--- src/rtl/serial_link_delay_ctrl.sv ---
// Serial-link latency controller: holds each beat for a programmable number of cycles, strict FIFO order.
// Optional handshake counter on beat_cnt_o is built when SERIAL_LINK_DELAY_CTRL_STATS_EN is defined.
module serial_link_delay_ctrl #(
    parameter int unsigned DataWidth = 8,
    parameter type         data_t    = logic [DataWidth-1:0],
    parameter int unsigned MaxDelay  = 16,
    parameter int unsigned Depth     = MaxDelay,
    parameter int unsigned DlyW      = $clog2(MaxDelay + 1)
) (
    input  logic            clk_i,
    input  logic            rst_i,
    input  logic [DlyW-1:0] delay_i,
    input  logic            valid_i,
    output logic            ready_o,
    input  data_t           data_i,
    output logic            valid_o,
    input  logic            ready_i,
    output data_t           data_o,
    output logic [15:0]     beat_cnt_o
);

    localparam int unsigned PtrW = (Depth > 1) ? $clog2(Depth) : 1;
    localparam int unsigned CntW = $clog2(Depth + 1);
    localparam logic [DlyW-1:0] MaxDly   = DlyW'(MaxDelay);
    localparam logic [PtrW-1:0] LastSlot = PtrW'(Depth - 1);
    localparam logic [CntW-1:0] FullCnt  = CntW'(Depth);

    logic [Depth-1:0] vld;
    data_t            mem [Depth];
    logic [DlyW-1:0]  rem [Depth];
    logic [PtrW-1:0]  wr_ptr;
    logic [PtrW-1:0]  rd_ptr;
    logic [CntW-1:0]  count;
    logic             push;
    logic             pop;
    logic [DlyW-1:0]  delay_eff;

    // Both ports use plain valid/ready: a beat transfers on a clock edge where
    // valid and ready are both high; valid_o/data_o stay stable until that edge.
    assign ready_o   = (count != FullCnt);
    assign valid_o   = vld[rd_ptr] && (rem[rd_ptr] <= DlyW'(1));
    assign data_o    = mem[rd_ptr];
    assign push      = valid_i && ready_o;
    assign pop       = valid_o && ready_i;
    assign delay_eff = (delay_i > MaxDly) ? MaxDly : delay_i;

    always_ff @(posedge clk_i or posedge rst_i) begin
        if (rst_i) begin
            vld    <= '0;
            wr_ptr <= '0;
            rd_ptr <= '0;
            count  <= '0;
        end else begin
            if (pop) begin
                vld[rd_ptr] <= 1'b0;
                rd_ptr      <= (rd_ptr == LastSlot) ? '0 : rd_ptr + PtrW'(1);
            end
            if (push) begin
                vld[wr_ptr] <= 1'b1;
                wr_ptr      <= (wr_ptr == LastSlot) ? '0 : wr_ptr + PtrW'(1);
            end
            case ({push, pop})
                2'b10:   count <= count + CntW'(1);
                2'b01:   count <= count - CntW'(1);
                default: count <= count;
            endcase
        end
    end

    // Payload and countdown need no reset; the valid bits gate their meaning.
    // A slot being written is never valid, so the write always wins over aging.
    always_ff @(posedge clk_i) begin
        for (int i = 0; i < Depth; i++) begin
            if (vld[i] && (rem[i] != '0)) begin
                rem[i] <= rem[i] - DlyW'(1);
            end
        end
        if (push) begin
            mem[wr_ptr] <= data_i;
            rem[wr_ptr] <= delay_eff;
        end
    end

`ifdef SERIAL_LINK_DELAY_CTRL_STATS_EN
    logic [15:0] beat_cnt;

    always_ff @(posedge clk_i or posedge rst_i) begin
        if (rst_i) begin
            beat_cnt <= '0;
        end else if (pop) begin
            beat_cnt <= beat_cnt + 16'd1;
        end
    end

    assign beat_cnt_o = beat_cnt;
`else
    assign beat_cnt_o = '0;
`endif

endmodule

--- config.mk ---
export PLATFORM = asap7
export DESIGN_NAME = serial_link_delay_ctrl
export DESIGN_NICKNAME = d
export VERILOG_FILES = /design/src/rtl/serial_link_delay_ctrl.sv
export SDC_FILE = /design/constraint.sdc
export NUM_CORES = 1
export LEC_CHECK = 0
export ABC_AREA = 1
export BUFFER_PORTS_ARGS = -buffer_cell BUFx2_ASAP7_75t_R
export CELL_PAD_IN_SITES_DETAIL_PLACEMENT = 1
export CELL_PAD_IN_SITES_GLOBAL_PLACEMENT = 2
export CORE_AREA = 1 1 16.1 31.2
export CORNER = TC
export CTS_BUF_LIST = BUFx4_ASAP7_75t_R BUFx8_ASAP7_75t_R
export CTS_CLUSTER_SIZE = 8
export DETAILED_ROUTE_END_ITERATION = 12
export DIE_AREA = 0 0 17.1 32.2
export GPL_TIMING_DRIVEN = 0
export PLACE_DENSITY_LB_ADDON = 0.1
export SLEW_MARGIN = 40
export SYNTH_ARGS = -nofsm -noshare
export SYNTH_HDL_FRONTEND = slang
export SYNTH_SLANG_ARGS = --single-unit
--- constraint.sdc ---
# times in ps, capacitances in fF
create_clock -name clk_i -period 540 [get_ports clk_i]
set_input_delay 81 -clock clk_i [delete_from_list [all_inputs] [get_ports clk_i]]
set_output_delay 81 -clock clk_i [all_outputs]
set_load 5 [all_outputs]
After elaboration in Yosys (flattened, before gate mapping)
Memories as Yosys holds them, arrays and structs flattened.
Index checks and enable logic that the tools add are counted.
{ "totals": {"ramBits": 208, "register_bits": 29, "output_inout_bits": 26, "input_bits": 17, "memories": 2, "wordCells": 124} }
{ "memory_table": {"columns": ["name", "depth", "width", "read_ports", "rd_clocked_by_memory_dff", "write_ports", "line", "rtl"], "rows": [
  ["mem", 16, 8, 1, 0, 1, "29", "data_t mem [Depth];"],
  ["rem", 16, 5, 17, 0, 17, "30", "logic [DlyW-1:0] rem [Depth];"]
]} }
{ "op_classes": {"n_reduce_logical": 38, "n_bitwise": 3, "n_eq_ne": 5, "n_lt_le_gt_ge": 6, "add_sub_neg": 20, "n_mux": 46} }
{ "ops": {"columns": ["op", "count"], "rows": [
  ["subtractor 5 x 1 -> 5 bit, second input constant", 17],
  ["nonzero test 5 bit", 16],
  ["2-to-1 mux 1 bit", 37],
  ["2-to-1 mux 16 bit", 2],
  ["logical AND 1 bit", 21],
  ["bitwise AND 16 bit", 1],
  ["NOT 16 bit", 1],
  ["bitwise OR 16 bit", 1],
  ["less-than comparator 4 x 5 -> 1 bit, second input constant", 2],
  ["one-hot mux 5 bit (2 select lines)", 1],
  ["adder 4 x 1 -> 4 bit, second input constant", 2],
  ["demux 1 bit (select 4 bit)", 2],
  ["equality test 4 bit, second input constant", 2],
  ["greater-or-equal comparator 4 x 1 -> 1 bit, second input constant", 2],
  ["2-to-1 mux 4 bit", 2],
  ["adder 5 x 1 -> 5 bit, second input constant", 1],
  ["> comparator 5 bit, second input constant", 1],
  ["<= comparator 5 x 1 -> 1 bit, second input constant", 1],
  ["2-to-1 mux 5 bit", 1],
  ["inequality test 5 bit, second input constant", 1],
  ["binary-select mux 1 bit (select 4 bit)", 1],
  ["equality test 2 x 1 -> 1 bit, second input constant", 1],
  ["equality test 2 bit, second input constant", 1],
  ["nonzero test 2 bit", 1]
]} }

Logic depth before layout (Yosys ltp)
Gate-level depths: netlist of the first run.
{ "depth": {"depth_word": 9, "depth_mapped": 18} }

Worst setup path before layout of the first run
Ideal clock, no wire load.
{ "synth_timing": {"kind": "register to register", "from": "register rd_ptr[2]", "to": "register count[2]", "setup_slack_ps": 67.9, "setup_ps": 24.7, "t_arrival_ps": 447.4, "required_ps": 515.3, "path_stages_with_launch": 18, "period_less_slack_ps": 472.1, "path_cell_list": "DFFASRHQNx1 INVx3 NAND2x2 INVx1 BUFx3 OAI21x1 NAND2x1 NOR2x1 NAND2x1 NOR3x2 NAND2x2 NOR2x2 FAx1 XOR2x2 INVx1 NAND2x1 OA21x2 OAI21x1"} }
{ "synth_via": {"elab_chain_len": 6} }
{ "synth_rtl": {"columns": ["element", "line", "rtl"], "rows": [
  ["start: declaration", "32", "logic [PtrW-1:0] rd_ptr;"],
  ["start signal: assignment", "56", "rd_ptr <= (rd_ptr == LastSlot) ? '0 : rd_ptr + PtrW'(1);"],
  ["memory read (16 x 5 bit) / binary-select mux 1 bit (select 4 bit) (equally long branches)", null, null],
  ["<= comparator 5 x 1 -> 1 bit / 2-to-1 mux 1 bit (equally long branches)", "41", "assign valid_o = vld[rd_ptr] && (rem[rd_ptr] <= DlyW'(1));"],
  ["logical AND 1 bit (*)", "41", null],
  ["net valid_o", "16", "output logic valid_o,"],
  ["logical AND 1 bit (*)", "44", "assign pop = valid_o && ready_i;"],
  ["equality test 2 x 1 -> 1 bit / equality test 2 bit (equally long branches)", "62", "case ({push, pop})"],
  ["one-hot mux 5 bit (2 select lines) / nonzero test 2 bit (equally long branches)", null, null],
  ["end signal: assignment", "63", "2'b10: count <= count + CntW'(1);"],
  ["end signal: assignment", "64", "2'b01: count <= count - CntW'(1);"],
  ["end signal: assignment", "65", "default: count <= count;"],
  ["end: declaration", "33", "logic [CntW-1:0] count;"]
]} }
The timed path passes the listed nets; every way through them passes the cells marked *. The select of a mux whose other input is x is not followed.
A chain may end at the register's enable or synchronous reset.

==> impl_metrics.py, run 1 <==
metrics = {
    "run_status": {
        "status": "finished, final reports clean",
    },
    "setup_path": {
        "critPathLaunchType": "flip-flop",
        "required_ps": 459,
        "end_kind": "output pin",
        "crit_fanout": 10,
        "worst_ep_arrival_time_ps": 446,
        "worstReg2RegStart": "rd_ptr[2]$_DFFE_PP0P_",
        "criticalPathCategory": "reg2out",
        "ff2ff_path_depth": 16,
        "worstReg2RegEnd": "count[4]$_DFFE_PP0P_",
        "r2r_slack_ps": 23,
    },
    "cells_and_area": {
        "utilization_pct": 46.8,
        "drive_gt1_share_pct": 22.3,
        "n_fill_cell": 3064,
        "stdcell_count": 1888,
        "nNetsFinal": 1673,
        "antenna_cells": 0,
        "area_delta_synth_final_pct": 10.1,
        "final_cell_area_sq_um": 211,
    },
    "grt": {
        "grt_pass1_wl_um": 8010,
        "overflow": 0,
        "grt_start_max_net_pins": 30,
        "grt_pass1_vias": 13200,
        "grt_use_total_pct": 12.0,
    },
    "synth": {
        "syn-cell-area_sq_um": 192,
        "ys_seq_area_share_pct": 37.4,
        "syn_inst": 1537,
        "avgSynthCellArea_sq_um": 0.125,
        "synthTopCellsByArea": "DFFHQNx1 32%, NOR2x1 12%, AO21x1 9.4%, DFFASRHQNx1 5.7%, AO221x1 5.5%",
        "synth.top_cell.area_share_pct": 31.6,
        "yosys.area.top_type": "DFFHQNx1",
        "ys_types": 42,
        "yosys_register_bits": 237,
        "yosysWarnings": 1,
    },
    "timing": {
        "setup_slack_ps": 12.7,
        "setup_violations": 0,
        "max_freq_mhz": 1900,
        "fin_crit_ps": 527,
        "rsz0062_at_grt": "false",
        "holdWs_ps": 27.9,
        "relSlewSlack_pct": 46.8,
        "report.final.slew_viol_count": 0,
        "fin_crit_sh_pct": 97.6,
        "fin_skew_ps": 6.25,
        "tightest_slew_ps": 170,
        "hold_viol": 0,
        "totalNegativeSetupSlack_ps": 0,
    },
    "power": {
        "power_density_nw_per_um2": 17700,
        "power.total_mw": 3.74,
        "p_leak_nw": 165,
        "peakVddDrop_mv": 4.30,
    },
    "clocking": {
        "cts-htree-levels": 2,
        "cts.sinks": 237,
        "cts-hold-fix-buffers": 0,
        "numCtsBuffers": 35,
        "cts_root_buf": "BUFx8",
        "clkLatencyLatePin_ps": 83,
        "clk_pin_slew_ps": 15,
        "clock_path_buffers": 3,
        "cts_tree": "done",
    },
    "placed_design": {
        "place_congestion": 0.612,
        "place_ws_ps": 24.6,
        "port_buffers": 26,
        "placed_cell_area_sq_um": 202,
        "dp_hpwl_um": 4260,
        "dp_cells": 1828,
    },
    "route": {
        "routed_via_density": 7.20,
        "dr.pass1.iters": 4,
        "drc": 0,
        "ant_nets": 0,
        "vias": 13600,
        "wl_um": 5560,
        "wire_per_inst_um": 2.94,
        "drt_iter0_drc": 278,
    },
    "die": {
        "rows": 111,
        "coreArea_sq_um": 452,
        "chipHeight_um": 32.2,
        "design.die.area_sq_um": 551,
        "start_util_pct": 42.5,
        "chipWidth_um": 17.1,
        "ios": 43,
    },
    "hold_path": {
        "hp-start": "data_i[3]",
        "hold_path_end": "mem[14][3]$_DFFE_PP_",
        "min_delay_path_depth": 2,
        "hold_class": "in2reg",
    },
    "job": {
        "drv_cap": 0,
    },
}
[registers in the layout, indices dropped and copies added (netlist names)]
| signal | cells |
|---|---|
| mem | 128 |
| rem | 80 |
| vld | 16 |
| count | 5 |
| rd_ptr | 4 |
| wr_ptr | 4 |
[power by group]
group	total (mW)	switching (mW)	internal, mW
Combinational	2.01	1.05	0.954
Clock	0.455	0.198	0.257
Sequential	1.28	0.244	1.03
[cell usage in the layout, fill, tap and decap left out, drive strengths merged]
| cell | synthesis | final |
|---|---|---|
| AND2 | 58 | 58 |
| XNOR2 | 6 | 6 |
| AO21 | 205 | 205 |
| INV | 218 | 220 |
| AND3 | 39 | 39 |
| FA | 1 | 1 |
| DFFHQN | 208 | 208 |
| OR2 | 1 | 1 |
| OAI22 | 34 | 34 |
| NOR3 | 3 | 3 |
| OA21 | 38 | 38 |
| AOI211 | 2 | 2 |
| TIELO | 1 | 16 |
| AO221 | 72 | 72 |
| OR3 | 10 | 10 |
| TIEHI | 1 | 29 |
| OR4 | 1 | 1 |
| OAI21 | 53 | 53 |
| DFFASRHQN | 29 | 29 |
| BUF | 99 | 182 |
| OA211 | 19 | 19 |
| AOI221 | 1 | 1 |
| AOI21 | 45 | 45 |
| CKINVDC | 0 | 1 |
| NAND2 | 83 | 83 |
| AO22 | 8 | 8 |
| XOR2 | 40 | 40 |
| NOR2 | 259 | 259 |
| NAND3 | 3 | 3 |
[repair_timing]
action	in CTS	in global routing
setup buffers	0	12
endpoints found under the setup margin	8	8
pin swaps	1	2
gates resized for setup	14	3
[metal layers]
layer | track usage (%) | vias up | routed length (um) | part of all wire (%)
M7 | 0 | - | 0 | 0
M6 | 0 | 0 | 0 | 0
M5 | 2.43 | 0 | 131 | 2.4
M4 | 1.48 | 79 | 235 | 4.2
M3 | 32.0 | 418 | 3450 | 62
M2 | 20.9 | 7857 | 1750 | 31
M1 | - | 5231 | - | -
[synthesized netlist by cell type, drive strengths merged]
cell	count
XNOR2	6
OR4	1
OAI22	34
AOI211	2
NOR2	259
FA	1
INV	218
TIEHI	1
NOR3	3
BUF	99
AND3	39
AO21	205
TIELO	1
DFFASRHQN	29
OAI21	53
OA21	38
OA211	19
AOI21	45
DFFHQN	208
OR2	1
NAND2	83
NAND3	3
AO221	72
XOR2	40
AO22	8
OR3	10
AOI221	1
AND2	58
[logic make-up after synthesis]
| logic type | share of synthesized area (%) |
|---|---|
| compound gates | 27.4 |
| simple gates | 21.5 |
| other cells | 0.0456 |
| flops | 37.4 |
| xor+xnor | 3.85 |
| buf+inv | 9.78 |
| fa+ha+maj | 0.106 |
[worst max-delay path, cell delays in order, from the launching register on]
cell,delay [ps]
DFFASRHQNx1,60
BUFx6f,26
BUFx12f,22
BUFx12f,26
NAND2x2,33
BUFx6f,33
OAI22x1,18
AO221x1,40
AO22x1,30
AO221x1,31
BUFx2,28
[final cells by class]
| class | count | area, sq um | share of cell area [%] |
|---|---|---|---|
| buffer | 99 | 9.32 | 4.41 |
| clock inverter | 3 | 0.525 | 0.248 |
| multi-input combinational | 981 | 101 | 48.0 |
| clock buffer | 45 | 7.22 | 3.42 |
| inverter | 218 | 9.75 | 4.62 |
| tie | 45 | 1.97 | 0.932 |
| tap | 222 | 6.47 | 3.06 |
| timing repair buffer | 38 | 2.95 | 1.39 |
| sequential | 237 | 71.6 | 33.9 |
[how the worst max path moves through the flow]
stage | cells after the start | startpoint | end | slack [ps]
after floorplan | 17 | rd_ptr[2]$_DFFE_PP0P_ | count[2]$_DFFE_PP0P_ | 68
after global placement | 17 | rd_ptr[2]$_DFFE_PP0P_ | count[2]$_DFFE_PP0P_ | 31
after detailed placement | 17 | rd_ptr[2]$_DFFE_PP0P_ | count[2]$_DFFE_PP0P_ | 25
after CTS | 9 | rd_ptr[0]$_DFFE_PP0P_ | data_o[0] | 1
after global routing | 10 | rd_ptr[0]$_DFFE_PP0P_ | data_o[6] | 0.3
final | 10 | rd_ptr[0]$_DFFE_PP0P_ | data_o[6] | 13
Note: power is estimated with default switching activity, not from simulation.
==> run 2, diff against run 1 <==
--- a/config.mk
+++ b/config.mk
@@ -5,16 +5,15 @@
 export SDC_FILE = /design/constraint.sdc
 export NUM_CORES = 1
 export LEC_CHECK = 0
-export ABC_AREA = 1
 export BUFFER_PORTS_ARGS = -buffer_cell BUFx2_ASAP7_75t_R
 export CELL_PAD_IN_SITES_DETAIL_PLACEMENT = 1
 export CELL_PAD_IN_SITES_GLOBAL_PLACEMENT = 2
-export CORE_AREA = 1 1 16.1 31.2
+export CORE_AREA = 1 1 15.7 30.4
 export CORNER = TC
 export CTS_BUF_LIST = BUFx4_ASAP7_75t_R BUFx8_ASAP7_75t_R
 export CTS_CLUSTER_SIZE = 8
 export DETAILED_ROUTE_END_ITERATION = 12
-export DIE_AREA = 0 0 17.1 32.2
+export DIE_AREA = 0 0 16.7 31.4
 export GPL_TIMING_DRIVEN = 0
 export PLACE_DENSITY_LB_ADDON = 0.1
 export SLEW_MARGIN = 40
==> impl_metrics.py, run 2 <==
metrics = {
    "run_status": {
        "status": "finished, final reports clean",
    },
    "placed_design": {
        "placed_cell_area_sq_um": 192,
        "place_congestion": 0.593,
        "place_ws_ps": -5.60,
        "port_buffers": 26,
        "dp_hpwl_um": 3630,
    },
    "clocking": {
        "cts_tree": "done",
        "clock_path_buffers": 3,
        "cts-htree-levels": 2,
        "cts_root_buf": "BUFx8",
        "numCtsBuffers": 35,
        "cts.sinks": 237,
        "clkLatencyLatePin_ps": 81,
        "clk_pin_slew_ps": 15,
    },
    "setup_path": {
        "criticalPathCategory": "reg2reg",
        "slowest_delay_ps": 76,
        "worst_ep_arrival_time_ps": 590,
        "crit_fanout": 10,
        "ff2ff_path_depth": 12,
        "r2r_slack_ps": 12,
        "worstReg2RegEnd": "count[2]$_DFFE_PP0P_",
        "required_ps": 603,
        "path_cells": "BUFx2 -> OA211x2 -> OA211x2 -> OR4x1 -> NOR3x1 -> BUFx2 -> AND3x1 -> FAx1 -> INVx1 -> AO21x1 -> OA31x2 -> AO221x1",
        "end_kind": "flip-flop",
        "worstReg2RegStart": "rd_ptr[0]$_DFFE_PP0P_",
        "critPathLaunchType": "flip-flop",
        "slowest_stage": "DFFASRHQNx1",
    },
    "route": {
        "vias": 12900,
        "wire_per_inst_um": 2.77,
        "dr.pass1.iters": 4,
        "wl_um": 4860,
        "drt_iter0_drc": 214,
        "routed_via_density": 7.37,
        "ant_nets": 0,
        "drc": 0,
    },
    "hold_path": {
        "hold_class": "in2async",
    },
    "timing": {
        "report.final.slew_viol_count": 0,
        "holdWs_ps": 32.5,
        "totalNegativeSetupSlack_ps": 0,
        "setup_slack_ps": 12.4,
        "hold_viol": 0,
        "fin_skew_ps": 5.37,
        "fin_crit_sh_pct": 97.7,
        "tightest_slew_ps": 163,
        "fin_crit_ps": 528,
        "setup_violations": 0,
        "max_freq_mhz": 1900,
        "rsz0062_at_grt": "false",
        "relSlewSlack_pct": 49.0,
    },
    "synth": {
        "synth_commonest_cells": "261 x AO21x1, 208 x DFFHQNx1, 201 x NOR2x1",
        "ys_seq_area_share_pct": 39.4,
        "yosysWarnings": 1,
        "syn_inst": 1422,
        "synthTopCellsByArea": "DFFHQNx1 33%, AO21x1 13%, NOR2x1 9.7%, DFFASRHQNx1 6.0%, OA211x2 5.0%",
        "yosys.area.top_type": "DFFHQNx1",
        "syn-cell-area_sq_um": 182,
        "yosysMostFrequentCell": "AO21x1",
        "synth-main-ff-cell": "DFFHQNx1",
        "synth.top_cell.area_share_pct": 33.3,
        "yosys_register_bits": 237,
        "avgSynthCellArea_sq_um": 0.128,
        "ys_types": 37,
        "synth-async-reset-ratio_pct": 12.2,
    },
    "power": {
        "peakVddDrop_mv": 3.38,
        "power_density_nw_per_um2": 18300,
        "p_leak_nw": 151,
    },
    "grt": {
        "grt_pass1_vias": 12300,
        "overflow": 0,
        "grt_pass1_wl_um": 7120,
        "grt_use_total_pct": 11.0,
        "grt_start_max_net_pins": 30,
    },
    "die": {
        "ios": 43,
        "chipWidth_um": 16.7,
        "rows": 108,
        "chipHeight_um": 31.4,
        "design.die.area_sq_um": 524,
        "start_util_pct": 42.7,
        "coreArea_sq_um": 427,
    },
    "cells_and_area": {
        "antenna_cells": 0,
        "multi_input_area_sq_um": 97.0,
        "top_regs": "mem (128), rem (80), vld (16)",
        "final_cell_area_sq_um": 200,
        "nNetsFinal": 1546,
        "final_common_cell": "AO21x1",
        "largest-register": "mem",
        "layout_common_cells": "261 x AO21x1, 208 x DFFHQNx1, 201 x NOR2x1, 129 x BUFx2, 102 x NAND2x1",
        "drive_gt1_share_pct": 26.0,
        "utilization_pct": 46.8,
        "area_delta_synth_final_pct": 9.74,
        "largest_register_ffs": 128,
        "n_fill_cell": 2848,
        "final-seq-area_sq_um": 71.6,
    },
    "job": {
        "drv_cap": 0,
    },
}
==> run 2: changes by cell type after synthesis, sizes merged, moves of 27 or more <==
cell   delta
INV     -120
AO221    -67
OA211    +59
NOR2     -58
AO21     +56
OAI21    -45
AND4     +37
OAI22    -32
AND2     -30
AOI21    -29
OA21     -27
==> run 2: layout make-up <==
| cell class | instances | share of cell area, % |
|---|---|---|
| repair buffers | 26 | 0.949 |
| flip-flops and latches | 237 | 35.9 |
| inverters | 98 | 2.18 |
| well taps | 216 | 3.15 |
| multi-input cells | 966 | 48.6 |
| plain buffers | 119 | 4.68 |
| clock buffers | 44 | 3.53 |
| tie cells | 45 | 0.985 |
| clock inverters | 3 | 0.117 |
==> run 2: timing repair <==
item,4_1_cts,5_1_grt
pin swaps,0,0
hold buffers,0,0
setup buffers,0,0
endpoints found under the setup margin,10,9
resized for setup,6,11
==> run 2: worst max-delay path by stage <==
stage                                end                  start  cells past startpoint  slack (ps)
global route                   data_o[6]  rd_ptr[1]$_DFFE_PP0P_                      9         0.9
detailed placement  count[4]$_DFFE_PP0P_  rd_ptr[0]$_DFFE_PP0P_                     12          -6
global placement    count[4]$_DFFE_PP0P_  rd_ptr[0]$_DFFE_PP0P_                     12          -5
floorplan           count[4]$_DFFE_PP0P_  rd_ptr[0]$_DFFE_PP0P_                     12          66
CTS                            data_o[7]  rd_ptr[1]$_DFFE_PP0P_                     10          -5
finish              count[2]$_DFFE_PP0P_  rd_ptr[0]$_DFFE_PP0P_                     12          12
==> run 2: kinds of logic after synthesis <==
kind of cell | after synthesis | share of synthesized area, %
compound gates | 404 | 22.5
xor+xnor | 71 | 6.26
fa+ha+maj | 1 | 0.112
buf+inv | 217 | 7.35
flops | 237 | 39.4
other cells | 2 | 0.0481
simple gates | 490 | 24.4
==> run 2: routing by layer <==
metal	vias up	global-route usage, %	routed length [um]
M6	0	0	0
M3	428	27.3	2840
M5	2	2.67	150
M4	92	1.47	203
M7	-	0	0
M1	4971	-	-
M2	7428	20.5	1670
==> run 2: per-stage QoR <==
step,std cells,power (mW)
after global placement,1707,3.20
after floorplan,1465,2.93
after global routing,1754,3.79
final,1754,3.66
after CTS,1754,3.66
after detailed placement,1707,3.22
==> run 2: worst max-delay path, delay by kind of cell, from the launching register on <==
family | cells | cell delay [ps]
AOI/OAI and AO/OA | 5 | 158
buffers and inverters | 3 | 120
and+or+nand+nor | 3 | 117
DFF | 1 | 76
adders and majority gates | 1 | 33
==> run 2: where the power goes <==
group          internal, mW  switching (mW)  total (mW)  leakage (nW)
clock                 0.250           0.191       0.441          9.69
sequential             1.04           0.263        1.30          53.2
combinational         0.992           0.926        1.92          88.0
==> run 3, diff against run 2 <==
--- a/config.mk
+++ b/config.mk
@@ -8,12 +8,12 @@
 export BUFFER_PORTS_ARGS = -buffer_cell BUFx2_ASAP7_75t_R
 export CELL_PAD_IN_SITES_DETAIL_PLACEMENT = 1
 export CELL_PAD_IN_SITES_GLOBAL_PLACEMENT = 2
-export CORE_AREA = 1 1 15.7 30.4
+export CORE_AREA = 1 1 15.9 30.8
 export CORNER = TC
-export CTS_BUF_LIST = BUFx4_ASAP7_75t_R BUFx8_ASAP7_75t_R
+export CTS_BUF_LIST = BUFx8_ASAP7_75t_R BUFx16f_ASAP7_75t_R
 export CTS_CLUSTER_SIZE = 8
 export DETAILED_ROUTE_END_ITERATION = 12
-export DIE_AREA = 0 0 16.7 31.4
+export DIE_AREA = 0 0 16.9 31.8
 export GPL_TIMING_DRIVEN = 0
 export PLACE_DENSITY_LB_ADDON = 0.1
 export SLEW_MARGIN = 40
==> impl_metrics.py, run 3 (synthesis gave the netlist of run 2 again) <==
metrics = {
    "run_status": {
        "status": "finished, final reports clean",
    },
    "clocking": {
        "cts-htree-levels": 2,
        "clk_pin_slew_ps": 11,
        "clock_path_buffers": 3,
        "cts_root_buf": "BUFx8",
        "numCtsBuffers": 35,
        "cts.sinks": 237,
        "clkLatencyLatePin_ps": 89,
        "cts_tree": "done",
        "cts-hold-fix-buffers": 0,
    },
    "setup_path": {
        "r2r_slack_ps": 22,
        "crit_path_start": "rd_ptr[1]$_DFFE_PP0P_",
        "slowest_stage": "DFFASRHQNx1",
        "criticalPathCategory": "reg2out",
        "path_cells": "BUFx6f -> INVx1 -> BUFx2 -> AND3x1 -> OA211x2 -> OR5x1 -> AND3x2 -> BUFx6f -> AND3x1 -> BUFx2",
        "end_kind": "output pin",
        "ff2ff_path_depth": 12,
        "critPathLaunchType": "flip-flop",
        "cp-endpoint": "valid_o",
        "cp_top_family": "buffers and inverters",
        "path_depth": 10,
        "worst_ep_arrival_time_ps": 442,
        "crit_fanout": 10,
        "worstReg2RegEnd": "count[2]$_DFFE_PP0P_",
        "worstReg2RegStart": "rd_ptr[0]$_DFFE_PP0P_",
        "slowest_delay_ps": 59,
        "required_ps": 459,
        "critical_path_buf_inv_count": 5,
    },
    "power": {
        "power_frac_seq_pct": 33.7,
        "p_sw_share_pct": 36.5,
        "p_clk_share_pct": 17.3,
        "p_leak_nw": 159,
        "switchingPower_mw": 1.42,
        "intPower_mw": 2.46,
        "peakVddDrop_mv": 4.53,
        "p_comb_share_pct": 49.1,
        "power_density_nw_per_um2": 19000,
        "power.total_mw": 3.88,
    },
    "route": {
        "dr_wl_m3_um": 2650,
        "drt_iter0_drc": 232,
        "wl_um": 4810,
        "dr.pass1.iters": 4,
        "ant_nets": 0,
        "wl_m4_um": 216,
        "routed_via_density": 7.38,
        "wl_m2_um": 1830,
        "vias": 13000,
        "drc": 0,
        "wire_per_inst_um": 2.73,
    },
    "cells_and_area": {
        "layout_common_cells": "261 x AO21x1, 208 x DFFHQNx1, 201 x NOR2x1, 129 x BUFx2, 105 x INVx1",
        "multi_input_area_sq_um": 96.9,
        "utilization_pct": 46.3,
        "largest_register_ffs": 128,
        "largest-register": "mem",
        "final-seq-area_sq_um": 71.6,
        "n_fill_cell": 2831,
        "final_cell_area_sq_um": 204,
        "final_common_cell": "AO21x1",
        "top_regs": "mem (128), rem (80), vld (16)",
        "nNetsFinal": 1546,
        "antenna_cells": 0,
        "area_delta_synth_final_pct": 12.3,
        "drive_gt1_share_pct": 25.3,
    },
    "placed_design": {
        "place_congestion": 0.581,
        "port_buffers": 26,
        "dp_hpwl_um": 3540,
        "placed_cell_area_sq_um": 192,
    },
    "grt": {
        "grt_pass1_vias": 12400,
        "grt_pass1_wl_um": 7140,
        "grt_start_max_net_pins": 30,
        "overflow": 0,
        "grt_use_total_pct": 10.8,
    },
    "timing": {
        "report.final.slew_viol_count": 0,
        "fin_crit_ps": 523,
        "fin_crit_sh_pct": 96.9,
        "tightest_slew_ps": 145,
        "fin_skew_ps": 8.68,
        "hold_viol": 0,
        "setup_violations": 0,
        "rsz0062_at_grt": "false",
        "max_freq_mhz": 1910,
        "totalNegativeSetupSlack_ps": 0,
        "relSlewSlack_pct": 54.8,
    },
    "die": {
        "ios": 43,
        "coreArea_sq_um": 441,
        "chipHeight_um": 31.8,
        "start_util_pct": 41.3,
        "rows": 110,
        "chipWidth_um": 16.9,
        "design.die.area_sq_um": 537,
    },
    "hold_path": {
        "hold_class": "in2async",
    },
    "job": {
        "drv_cap": 0,
    },
}
==> run 3: changes by cell type in the layout (fill, tap and decap cells not counted), moves of 2 or more <==
cell	before	now
BUFx8	35	5
BUFx16f	0	31
INVx4	2	0
BUFx4	9	0
INVx1	94	105
==> run 3: worst min-delay path by stage <==
stage | end | from | cells past startpoint | slack [ps]
after floorplan | mem[6][1]$_DFFE_PP_ | mem[6][1]$_DFFE_PP_ | 2 | 69
after global placement | mem[6][6]$_DFFE_PP_ | mem[6][6]$_DFFE_PP_ | 2 | 71
after CTS | count[2]$_DFFE_PP0P_ | rst_i | 2 | 22
after global routing | mem[12][1]$_DFFE_PP_ | data_i[1] | 2 | 24
final | count[2]$_DFFE_PP0P_ | rst_i | 2 | 24
after detailed placement | mem[6][7]$_DFFE_PP_ | mem[6][7]$_DFFE_PP_ | 2 | 72
==> run 3: power by group through the flow <==
stage | Sequential (mW) | Combinational [mW] | Clock (mW)
final | 1.31 | 1.91 | 0.670
after global placement | 1.31 | 1.86 | 0
after global routing | 1.33 | 1.99 | 0.694
after detailed placement | 1.32 | 1.89 | 0
after floorplan | 1.28 | 1.65 | 0
after CTS | 1.31 | 1.91 | 0.677
==> run 3: metrics by stage <==
stage	hold WS, ps	setup slack [ps]	std cells
global route	23.7	2.43	1760
finish	24.1	16.8	1760
detailed placement	71.7	4.06	1711
global placement	71.1	7.26	1711
CTS	22.0	3.22	1760
floorplan	69.4	65.7	1465
==> run 3: layout make-up <==
cell class / count / area share (%)
clock inverter: 13 / 0.499
timing repair buffer: 26 / 0.928
buffer: 119 / 4.56
tie: 45 / 0.963
clock buffer: 36 / 5.29
multi-input combinational: 966 / 47.4
sequential: 237 / 35.1
tap: 220 / 3.14
inverter: 98 / 2.12
==> run 3: repair_timing <==
| item | 4_1_cts | 5_1_grt |
|---|---|---|
| setup buffers | 0 | 0 |
| setup endpoints to repair | 9 | 9 |
| gates resized for setup | 8 | 5 |
==> run 3: per-layer routing <==
metal  global-route usage (%)  vias up  part of all wire [%]
M1                          -     4975                     -
M2                       23.1     7449                    38
M3                       25.2      473                    55
M4                       1.28       85                   4.5
M5                       2.02        0                   2.2
M6                          0        0                     0
M7                          0        -                     0
